[config.mk]
export PLATFORM = asap7
export DESIGN_NAME = param_serializer
export DESIGN_NICKNAME = d
export VERILOG_FILES = /design/src/rtl/param_serializer.sv
export SDC_FILE = /design/constraint.sdc
export NUM_CORES = 1
export LEC_CHECK = 0
export BUFFER_PORTS_ARGS = -buffer_cell BUFx2_ASAP7_75t_R
export CORE_UTILIZATION = 45
export CORNER = BC
export CTS_CLUSTER_SIZE = 10
export DETAILED_ROUTE_END_ITERATION = 8
export PLACE_DENSITY_LB_ADDON = 0.3
export SLEW_MARGIN = 20
export SYNTH_ARGS = -nofsm -noshare
export SYNTH_HDL_FRONTEND = slang
export SYNTH_SLANG_ARGS = --single-unit
[constraint.sdc]
# times in ps, capacitances in fF
create_clock -name clk -period 460 [get_ports clk]
set_input_delay 23 -clock clk [delete_from_list [all_inputs] [get_ports clk]]
set_output_delay 23 -clock clk [all_outputs]
set_load 1 [all_outputs]
[src/rtl/param_serializer.sv]
`default_nettype none
// ============================================================================
//  Module      : param_serializer
//  Description : FIFO-buffered parallel-to-serial framer. Each frame is a start
//                bit, DATA_W data bits, an optional even-parity bit and a stop bit.
//  Revision    : 1.0
// ============================================================================
module param_serializer #(
    parameter int DATA_W    = 8,
    parameter int DEPTH     = 4,
    parameter int LSB_FIRST = 0,
    parameter int PARITY_EN = 1
) (
    input  logic              clk,
    input  logic              rst,
    input  logic              in_valid,
    output logic              in_ready,
    input  logic [DATA_W-1:0] in_data,
    output logic              ser_out,
    output logic              busy,
    output logic              frame_done,
    output logic [15:0]       frames_sent
);
    localparam int AW = (DEPTH > 1) ? $clog2(DEPTH) : 1;
    localparam int CW = (DATA_W > 1) ? $clog2(DATA_W) : 1;

    localparam logic [CW-1:0] c_last_bit  = CW'(DATA_W - 1);
    localparam logic [AW:0]   c_depth     = (AW + 1)'(DEPTH);
    localparam logic          c_parity_en = (PARITY_EN != 0);

    localparam logic [2:0] S_IDLE   = 3'd0;
    localparam logic [2:0] S_START  = 3'd1;
    localparam logic [2:0] S_DATA   = 3'd2;
    localparam logic [2:0] S_PARITY = 3'd3;
    localparam logic [2:0] S_STOP   = 3'd4;

    logic [2:0]        r_state;
    logic [DATA_W-1:0] r_mem [DEPTH];
    logic [AW-1:0]     r_wr_ptr;
    logic [AW-1:0]     r_rd_ptr;
    logic [AW:0]       r_count;
    logic [DATA_W-1:0] r_shift;
    logic              r_parity;
    logic [CW-1:0]     r_bitcnt;
    logic              r_ser;
    logic              r_busy;
    logic              r_done;
    logic [15:0]       r_frames;

    logic              w_push;
    logic              w_pop;
    logic              w_head_bit;
    logic [DATA_W-1:0] w_head;
    logic [DATA_W-1:0] w_shifted;

    // Readiness depends only on stored occupancy, never on this cycle's pop.
    assign in_ready = !rst && (r_count != c_depth);
    assign w_push   = in_valid && in_ready;
    assign w_pop    = (r_count != '0) && ((r_state == S_IDLE) || (r_state == S_STOP));
    assign w_head   = r_mem[r_rd_ptr];

    generate
        if (LSB_FIRST != 0) begin : g_lsb_first
            assign w_head_bit = r_shift[0];
            assign w_shifted  = {1'b0, r_shift[DATA_W-1:1]};
        end else begin : g_msb_first
            assign w_head_bit = r_shift[DATA_W-1];
            assign w_shifted  = {r_shift[DATA_W-2:0], 1'b0};
        end
    endgenerate

    always_ff @(posedge clk) begin
        if (w_push) begin
            r_mem[r_wr_ptr] <= in_data;
        end
    end

    always_ff @(posedge clk) begin
        if (rst) begin
            r_wr_ptr <= '0;
            r_rd_ptr <= '0;
            r_count  <= '0;
        end else begin
            if (w_push) begin
                r_wr_ptr <= r_wr_ptr + AW'(1);
            end
            if (w_pop) begin
                r_rd_ptr <= r_rd_ptr + AW'(1);
            end
            case ({w_push, w_pop})
                2'b10:   r_count <= r_count + (AW + 1)'(1);
                2'b01:   r_count <= r_count - (AW + 1)'(1);
                default: r_count <= r_count;
            endcase
        end
    end

    always_ff @(posedge clk) begin
        if (rst) begin
            r_state  <= S_IDLE;
            r_shift  <= '0;
            r_parity <= 1'b0;
            r_bitcnt <= '0;
            r_ser    <= 1'b1;
            r_busy   <= 1'b0;
            r_done   <= 1'b0;
            r_frames <= '0;
        end else begin
            case (r_state)
                S_IDLE: begin
                    if (w_pop) begin
                        r_state  <= S_START;
                        r_shift  <= w_head;
                        r_parity <= ^w_head;
                        r_ser    <= 1'b0;
                        r_busy   <= 1'b1;
                    end
                end
                S_START: begin
                    r_state  <= S_DATA;
                    r_bitcnt <= '0;
                    r_ser    <= w_head_bit;
                    r_shift  <= w_shifted;
                end
                S_DATA: begin
                    if (r_bitcnt == c_last_bit) begin
                        if (c_parity_en) begin
                            r_state <= S_PARITY;
                            r_ser   <= r_parity;
                        end else begin
                            r_state <= S_STOP;
                            r_ser   <= 1'b1;
                            r_done  <= 1'b1;
                        end
                    end else begin
                        r_bitcnt <= r_bitcnt + CW'(1);
                        r_ser    <= w_head_bit;
                        r_shift  <= w_shifted;
                    end
                end
                S_PARITY: begin
                    r_state <= S_STOP;
                    r_ser   <= 1'b1;
                    r_done  <= 1'b1;
                end
                S_STOP: begin
                    r_done   <= 1'b0;
                    r_frames <= r_frames + 16'd1;
                    // Next queued word starts immediately so frames run back to back.
                    if (w_pop) begin
                        r_state  <= S_START;
                        r_shift  <= w_head;
                        r_parity <= ^w_head;
                        r_ser    <= 1'b0;
                    end else begin
                        r_state <= S_IDLE;
                        r_ser   <= 1'b1;
                        r_busy  <= 1'b0;
                    end
                end
                default: begin
                    r_state <= S_IDLE;
                    r_ser   <= 1'b1;
                    r_busy  <= 1'b0;
                    r_done  <= 1'b0;
                end
            endcase
        end
    end

    assign ser_out     = r_ser;
    assign busy        = r_busy;
    assign frame_done  = r_done;
    assign frames_sent = r_frames;

endmodule
`default_nettype wire

==> impl_metrics.tcl, run 1 <==
set metrics [dict create \
    slew_headroom_pct 63.6 \
    path_clk_slew_ps 16 \
    place_hpwl_um 617 \
    viasPerCell 6.64 \
    drive_gt1_share_pct 33.9 \
    start_kind "flop" \
    clk_latency_ps 48 \
    synth_compound_area_share_pct 29.4 \
    finalHoldViolations 0 \
    cts_root_buf "BUFx4" \
    drv_slew 0 \
    cp_top_family "compound AO/OA/AOI/OAI gates" \
    grt_pass1_wl_um 1470 \
    fp.dieH_um 13.1 \
    num_antenna_cells 0 \
    status "completed" \
    post_drt_wl_per_cell_um 1.65 \
    core_region_area_um2 120 \
    synth_xor_area_share_pct 3.19 \
    setup_violations 0 \
    seq_area_frac_synth_pct 39.3 \
    dr.pass1.iters 4 \
    max-vdd-ir-drop_mv 6.53 \
    numCtsBuffers 9 \
    synth_comb_area_leader "compound AO/OA/AOI/OAI gates" \
    io_pins 31 \
    vias 3454 \
    m3_length_um 407 \
    syn2layout_area_growth_pct 9.66 \
    synth_area_um2 55.7 \
    final_net_count 448 \
    cts_sinks 75 \
    cp_num_buf_inv 2 \
    grt_pass1_vias 3287 \
    die_w_um 13.1 \
    crit_top_cell "OA211x2" \
    period_share_pct 64.3 \
    final_antenna_net_count 0 \
    syn_avg_cell_area_um2 0.137 \
    fin_skew_ps 3.51 \
    ys_types 27 \
    gp_congestion 0.527 \
    seqCellArea_um2 21.9 \
    drv_cap 0 \
    worstPathMaxFanout 19 \
    layout_commonest_cell "DFFHQNx1" \
    die_area_um2 172 \
    start_util_pct 46.6 \
    multi_input_area_um2 30.4 \
    fmax_ghz 3.38 \
    postCtsSetupRepairBufs 0 \
    crit_slowest_cell "DFFHQNx1" \
    hold_class "in2reg" \
    m2_length_um 378 \
    n_fill_cell 604 \
    io_buffers 30 \
    syn_inst 405 \
    wl_m4_um 45 \
    yosys.area_share.simple_pct 21.8 \
    track_usage_pct 6.34 \
    yosysWarningCount 1 \
    routed_wl_um 858 \
    drtIter0Drc 65 \
    worst_slew_pin_slew_ps 116 \
    layout_common_cells "75 x DFFHQNx1, 47 x NOR2x1, 46 x BUFx2" \
    grt_start_max_net_pins 31 \
    tritoncts "built" \
    h-tree-depth 3 \
    worstPathCellList "INVx1 -> BUFx3 -> AOI211x1 -> OA211x2 -> AO211x2 -> OA211x2 -> OA31x2" \
    critPathMaxStageDelay_ps 72 \
    p_per_area_nw_per_um2 16700 \
    whs_ps 2.56 \
    fin_crit_ps 296 \
    worstPathArrival_ps 341 \
    worstSetupPathType "reg2reg" \
    synth_fa_ha_area_share_pct 0.236 \
    overflow 0 \
    drcViolationCount 0 \
    rsz0062_at_grt "no" \
    syn_nets 416 \
    cp-end-kind "flop" \
    ys_seq_elements 75 \
    critical_path_required_ps 505 \
    rows 40 \
    final.setup.tns_ps 0 \
    clk_path_buf_depth 2 \
    leakage_nw 34.6 \
]
==> cell families after synthesis <==
family,Yosys count
compound gates,121
xor+xnor,11
fa+ha+maj,1
buf+inv,61
flops,75
simple gates,136
==> state kept, by name (all words and copies together) (netlist names), 2 cells and up, named ones only <==
name,flops
frames_sent,16
r_bitcnt,3
r_count,3
r_mem,32
r_rd_ptr,2
r_shift,8
r_state,3
r_wr_ptr,2
==> cell usage after synthesis <==
cell	number	area share, %
AO21x1	37	5.8
AO221x1	9	2.4
AND2x2	23	3.6
OAI21x1	8	1.7
OA31x2	1	0.39
BUFx2	23	3.0
OR4x1	4	0.73
OR3x1	9	1.4
OR5x1	3	0.63
AND2x4	1	0.26
OA21x2	14	2.6
OA211x2	13	2.7
NOR2x1	47	7.4
XNOR2x2	8	2.3
OR2x2	6	0.94
BUFx3	2	0.31
AOI211x1	14	4.4
AND3x1	27	4.2
MAJx2	1	0.24
AND5x1	1	0.21
AO211x2	20	8.4
DFFHQNx1	75	39
INVx1	36	2.8
NAND2x1	15	2.4
AOI21x1	5	1.0
XOR2x2	2	0.58
XNOR2x1	1	0.31
==> timing repair <==
item | CTS | global route
gates resized for setup | 0 | 0
hold buffers | 8 | 6
hold endpoints to repair | 32 | 12
==> worst paths after layout <==
check | startpoint | endpoint | slack [ps] | cells after the start
worst max-delay path | flop | r_parity$_SDFFE_PP0P_ | 164 | 7
worst min-delay path | in_data[6] | r_mem[1][6]$_DFFE_PP_ | 3 | 3
worst max register to register | flop | r_parity$_SDFFE_PP0P_ | 164 | 7
worst min register to register | r_rd_ptr[1]$_SDFFE_PP0P_ | flop | 48 | 2
==> worst min-delay path, delay by kind of cell <==
| kind | cells | cell delay (ps) |
|---|---|---|
| buf+inv | 2 | 25 |
| compound gates | 1 | 15 |
==> layout make-up <==
type / instances / area share (%)
multi-input combinational: 269 / 49.8
tap: 80 / 3.82
sequential: 75 / 35.8
inverter: 36 / 2.58
clock inverter: 1 / 0.167
clock buffer: 13 / 2.32
timing repair buffer: 46 / 5.54
==> through the flow <==
stage	setup WS (ps)	total power, mW	utilization (%)	instance area (um2)	std cells
after global routing	151	1.05	51.1	61.1	520
final	164	1.02	51.1	61.1	520
after floorplan	215	0.836	-	55.7	405
after global placement	165	0.866	49.0	58.5	492
after detailed placement	162	0.869	49.0	58.5	492
after CTS	165	1.02	50.7	60.6	514
==> layer usage <==
layer	vias up	share of wire, %	track usage, %
M5	0	3.1	2.66
M4	24	5.2	2.37
M3	116	47	11.7
M1	1462	-	-
M2	1852	44	14.4
M7	-	0	0
M6	0	0	0
==> report_power, final <==
group          internal, mW  total (mW)  leakage (nW)  switching, mW
Combinational         0.244       0.457          21.7          0.213
Clock                0.0737       0.156          1.17         0.0826
Sequential            0.344       0.404          11.7         0.0604
Total                 0.662        1.02          34.6          0.356
No activity file was read; power rests on OpenSTA's default activity.
==> run 2, diff against run 1 <==
clock period = 260 ps   (was 460 ps; I/O delays follow)
==> run 2 against run 1 <==
  * Largest power group unchanged
  * Critical endpoint is now frames_sent[15]$_SDFFE_PP0P_
  * Sequential share of layout area down 0.69 points
  * Cell count up 2.9%
  * Sequential power up 71%
  * Clock power up 75%
  * Design area up 2.0%
  * Critical path type unchanged
  * Clock skew down 0.84 ps
  * Register-to-register slack worse by 140 ps
  * Global-route usage unchanged
  * Critical path depth down 1
  * Highest routed layer unchanged
  * Die area unchanged
==> impl_metrics.tcl, run 2 (synthesis results as in run 1) <==
set metrics [dict create \
    fin_crit_ps 239 \
    r2r-start "frames_sent[3]$_SDFFE_PP0P_" \
    post_drt_wl_per_cell_um 1.60 \
    fp.dieH_um 13.1 \
    track_usage_pct 6.34 \
    critical_path_required_ps 306 \
    place_hpwl_um 609 \
    clk_path_buf_depth 2 \
    vias 3516 \
    period_share_pct 91.9 \
    worst_slew_pin_slew_ps 113 \
    routed_wl_um 857 \
    rsz0062_at_grt "no" \
    critPathMaxStageDelay_ps 45 \
    fin_cells 535 \
    final.setup.tns_ps 0 \
    fmax_ghz 4.18 \
    setup_violations 0 \
    post_cts_resized 0 \
    dp_cells 502 \
    die_area_um2 172 \
    io_buffers 30 \
    cts_sinks 75 \
    largest_reg_flops 32 \
    drcViolationCount 0 \
    finalPower_mw 1.82 \
    cp-end-kind "flop" \
    largest-register "r_mem" \
    viasPerCell 6.57 \
    grt_pass1_vias 3359 \
    clk_latency_ps 48 \
    io_pins 31 \
    cp_top_family "simple AND/OR/NAND/NOR gates" \
    grt_start_max_net_pins 31 \
    holdCritStartpoint "in_data[7]" \
    status "completed" \
    worstPathArrival_ps 285 \
    layout_common_cells "75 x DFFHQNx1, 49 x BUFx2, 47 x NOR2x1" \
    wl_m4_um 50 \
    grt_pass1_wl_um 1470 \
    tritoncts "built" \
    m2_length_um 376 \
    cts_root_buf "BUFx4" \
    drive_gt1_share_pct 36.0 \
    start_kind "flop" \
    final_net_count 461 \
    final_antenna_net_count 0 \
    worstPathMaxFanout 5 \
    num_antenna_cells 0 \
    max-vdd-ir-drop_mv 12.3 \
    utilization_pct 52.1 \
    layout_commonest_cell "DFFHQNx1" \
    die_w_um 13.1 \
    worstSetupPathType "reg2reg" \
    drv_cap 0 \
    p_per_area_nw_per_um2 29200 \
    holdBufCountCts 17 \
    path_clk_slew_ps 18 \
    crit_path_start "frames_sent[3]$_SDFFE_PP0P_" \
    finalHoldViolations 0 \
    fin_skew_ps 2.67 \
    leakage_nw 36.1 \
    dr.pass1.iters 4 \
    overflow 0 \
    start_util_pct 46.6 \
    slew_headroom_pct 64.7 \
    worstPathCellList "OR4x1 -> OR5x1 -> OR5x1 -> OR5x1 -> XNOR2x1 -> AND2x4" \
    whs_ps 4.40 \
    syn2layout_area_growth_pct 11.8 \
    numCtsBuffers 9 \
    m3_length_um 406 \
    core_region_area_um2 120 \
    drv_slew 0 \
    h-tree-depth 3 \
    gp_congestion 0.549 \
    hold_class "in2reg" \
    drtIter0Drc 62 \
    crit_top_cell "OR5x1" \
    rows 40 \
    cp_num_buf_inv 0 \
    postCtsSetupRepairBufs 0 \
    crit_slowest_cell "OR5x1" \
]
run 2: changes by cell type in the layout (fill, tap and decap cells not counted), sizes merged:
| cell | previous run | this run |
|---|---|---|
| BUF | 59 | 72 |
| INV | 37 | 39 |
run 2: area by class of cell:
class	instances	area [um2]
Clock buffer	13	1.30
Clock inverter	3	0.262
Fill cell	609	57.3
Inverter	36	1.57
Multi-Input combinational cell	269	30.4
Sequential cell	75	21.9
Tap cell	80	2.33
Timing Repair Buffer	59	4.53
run 2: layer usage:
| metal | up-vias | track usage, % | share of wire [%] |
|---|---|---|---|
| M7 | - | 0 | 0 |
| M6 | 0 | 0 | 0 |
| M5 | 0 | 2.07 | 2.7 |
| M4 | 25 | 2.58 | 5.8 |
| M3 | 121 | 12.2 | 47 |
| M2 | 1881 | 14.2 | 44 |
| M1 | 1489 | - | - |
run 2: worst paths after layout:
kind	slack, ps	cells past startpoint	endpoint
setup / recovery	21	6	frames_sent[15]$_SDFFE_PP0P_
hold / removal	4	4	r_mem[1][7]$_DFFE_PP_
setup reg to reg	21	6	frames_sent[15]$_SDFFE_PP0P_
hold reg to reg	47	2	flop
run 2: tightest hold or removal path: cells and delay by family:
family / cells / cell delay [ps]
compound gates: 1 / 15
buf+inv: 3 / 37
run 2: stage by stage:
stage	setup slack [ps]	instance area, um2
2_1_floorplan	14.6	55.7
3_3_place_gp	20.1	59.5
3_5_place_dp	18.8	59.5
4_1_cts	21.7	62.3
5_1_grt	15.3	62.3
6_report	21.0	62.3
run 2: power breakdown:
part           leakage, nW  switching, mW  internal [mW]  total (mW)
clock network         1.14          0.155          0.118       0.273
registers             11.7         0.0813          0.608       0.689
logic                 23.3          0.409          0.446       0.855
total                 36.1          0.645           1.17        1.82
==> run 3, diff against run 2 <==
BUFFER_PORTS_ARGS = -buffer_cell BUFx3_ASAP7_75t_R   (was -buffer_cell BUFx2_ASAP7_75t_R)
clock period = 200 ps   (was 260 ps; I/O delays follow)
==> run 3 against run 2 <==
  * Fmax rose by 11%
  * Worst setup slack got worse by 37 ps
  * First-iteration DRC count rose by 79%
  * Die area stayed put
  * Clock power up 90%
  * Sequential power increased by 30%
  * Cell count rose by 8.4%
  * Power increased by 46%
  * The run now ends with negative setup slack unresolved
  * Critical endpoint is now frames_sent[12]$_SDFFE_PP0P_
  * Clock-buffer cell count grew 1
  * Global-route usage grew 0.33 points
  * Clock skew is 0.53 ps higher
  * Routed wire length is 5.7% higher
==> impl_metrics.tcl, run 3 (synthesis results as in run 1) <==
set metrics [dict create \
    hold_class "in2reg" \
    multi_input_area_um2 30.7 \
    p_per_area_nw_per_um2 39000 \
    die_w_um 13.1 \
    critical_path_required_ps 241 \
    gr-max-usage-layer "M2" \
    h-tree-depth 3 \
    routed_wl_um 906 \
    finalPower_mw 2.66 \
    die_area_um2 172 \
    io_pins 31 \
    start_kind "flop" \
    drcViolationCount 0 \
    final.setup.tns_ps -71.3 \
    grt_use_m3_pct 13.0 \
    rows 40 \
    num_antenna_cells 0 \
    holdCritStartpoint "in_data[7]" \
    grt_pass1_wl_um 1560 \
    seqCellArea_um2 21.9 \
    cts_sinks 75 \
    wl_m4_um 41 \
    rsz0062_at_grt "yes" \
    dp_cells 522 \
    place_hpwl_um 648 \
    fmax_ghz 4.64 \
    placed_area_um2 62.3 \
    core_region_area_um2 120 \
    layout_commonest_cell "DFFHQNx1" \
    overflow 0 \
    start_util_pct 46.6 \
    period_share_pct 108 \
    clk_path_buf_depth 2 \
    grt_start_max_net_pins 31 \
    drv_slew 0 \
    layout_common_cells "74 x DFFHQNx1, 65 x BUFx3, 47 x NOR2x1" \
    dr.pass1.iters 4 \
    io_buffers 30 \
    final_antenna_net_count 0 \
    max-vdd-ir-drop_mv 13.3 \
    m2_usage_pct 15.1 \
    fin_skew_ps 3.20 \
    leakage_nw 43.3 \
    fin_crit_ps 216 \
    whs_ps 1.79 \
    final_net_count 506 \
    post_drt_wl_per_cell_um 1.56 \
    utilization_pct 57.0 \
    largest_reg_flops 32 \
    grt_pass1_vias 3524 \
    gp_congestion 0.532 \
    drtIter0Drc 111 \
    tritoncts "built" \
    fin_cells 580 \
    worstPathMaxFanout 5 \
    fp.dieH_um 13.1 \
    drv_cap 0 \
    track_usage_pct 6.68 \
    path_clk_slew_ps 20 \
    dp_slack_ps -32.1 \
    drive_gt1_share_pct 42.8 \
    syn2layout_area_growth_pct 22.5 \
    worst_slack_ps -15.7 \
    worst_slew_pin_slew_ps 56.0 \
    m3_length_um 438 \
    fin_area_um2 68.2 \
    crit_path_start "frames_sent[4]$_SDFFE_PP0P_" \
    m2_length_um 399 \
    worstSetupPathType "reg2reg" \
    vias 3683 \
    finalHoldViolations 0 \
    worstPathArrival_ps 257 \
    largest-register "r_mem" \
    status "complete, but fails checks" \
    numCtsBuffers 9 \
    cts_root_buf "BUFx4" \
    cp-end-kind "flop" \
    clk_latency_ps 48 \
    failed_checks "negative setup slack" \
    n_fill_cell 604 \
    viasPerCell 6.35 \
    gr-usage-m4_pct 2.01 \
    slew_headroom_pct 82.5 \
    setup_violations 7 \
    r2r-start "frames_sent[4]$_SDFFE_PP0P_" \
]
-- run 3: cell count changes in the layout (fill, tap and decap cells not counted), moves of 2 or more --
| cell | previous run | this run |
|---|---|---|
| BUFx2 | 49 | 33 |
| INVx1 | 36 | 34 |
| AND2x2 | 23 | 19 |
| AND2x4 | 1 | 5 |
| BUFx3 | 11 | 65 |
| BUFx24 | 0 | 2 |
| BUFx6f | 1 | 6 |
-- run 3: final timing paths --
kind                                   to  slack (ps)  depth (start not counted)
max          frames_sent[12]$_SDFFE_PP0P_         -16                          7
min                 r_mem[1][7]$_DFFE_PP_           2                          4
max reg2reg  frames_sent[12]$_SDFFE_PP0P_         -16                          7
min reg2reg                          flop          47                          2
-- run 3: where the power goes --
group / switching, mW / internal [mW]
Clock: 0.214 / 0.305
Sequential: 0.106 / 0.791
Combinational: 0.562 / 0.683
-- run 3: timing repair --
action / in CTS / in global routing
setup buffers: 3 / 6
pin swaps: 4 / 4
hold endpoints to repair: 43 / 0
hold buffers: 33 / 0
gates resized for setup: 1 / 2
setup endpoints to repair: 6 / 10
-- run 3: cell type report --
class	count	area share, %
clock buffers	14	3.31
inverters	36	2.44
repair buffers	104	13.1
flip-flops and latches	75	32.1
multi-input cells	269	45.0
clock inverters	2	0.577
well taps	80	3.42
-- run 3: routing by layer --
layer | vias up | part of all wire (%)
M1 | 1579 | -
M2 | 1976 | 44
M3 | 102 | 48
M4 | 26 | 4.5
M5 | 0 | 2.9
M6 | 0 | 0
M7 | - | 0
-- run 3: worst max-delay path: stages (launching register included) --
cell	delay (ps)
DFFHQNx1	40
OR4x1	30
OR5x1	37
OR5x1	38
BUFx3	19
OR2x2	17
XNOR2x2	20
NOR2x1	7
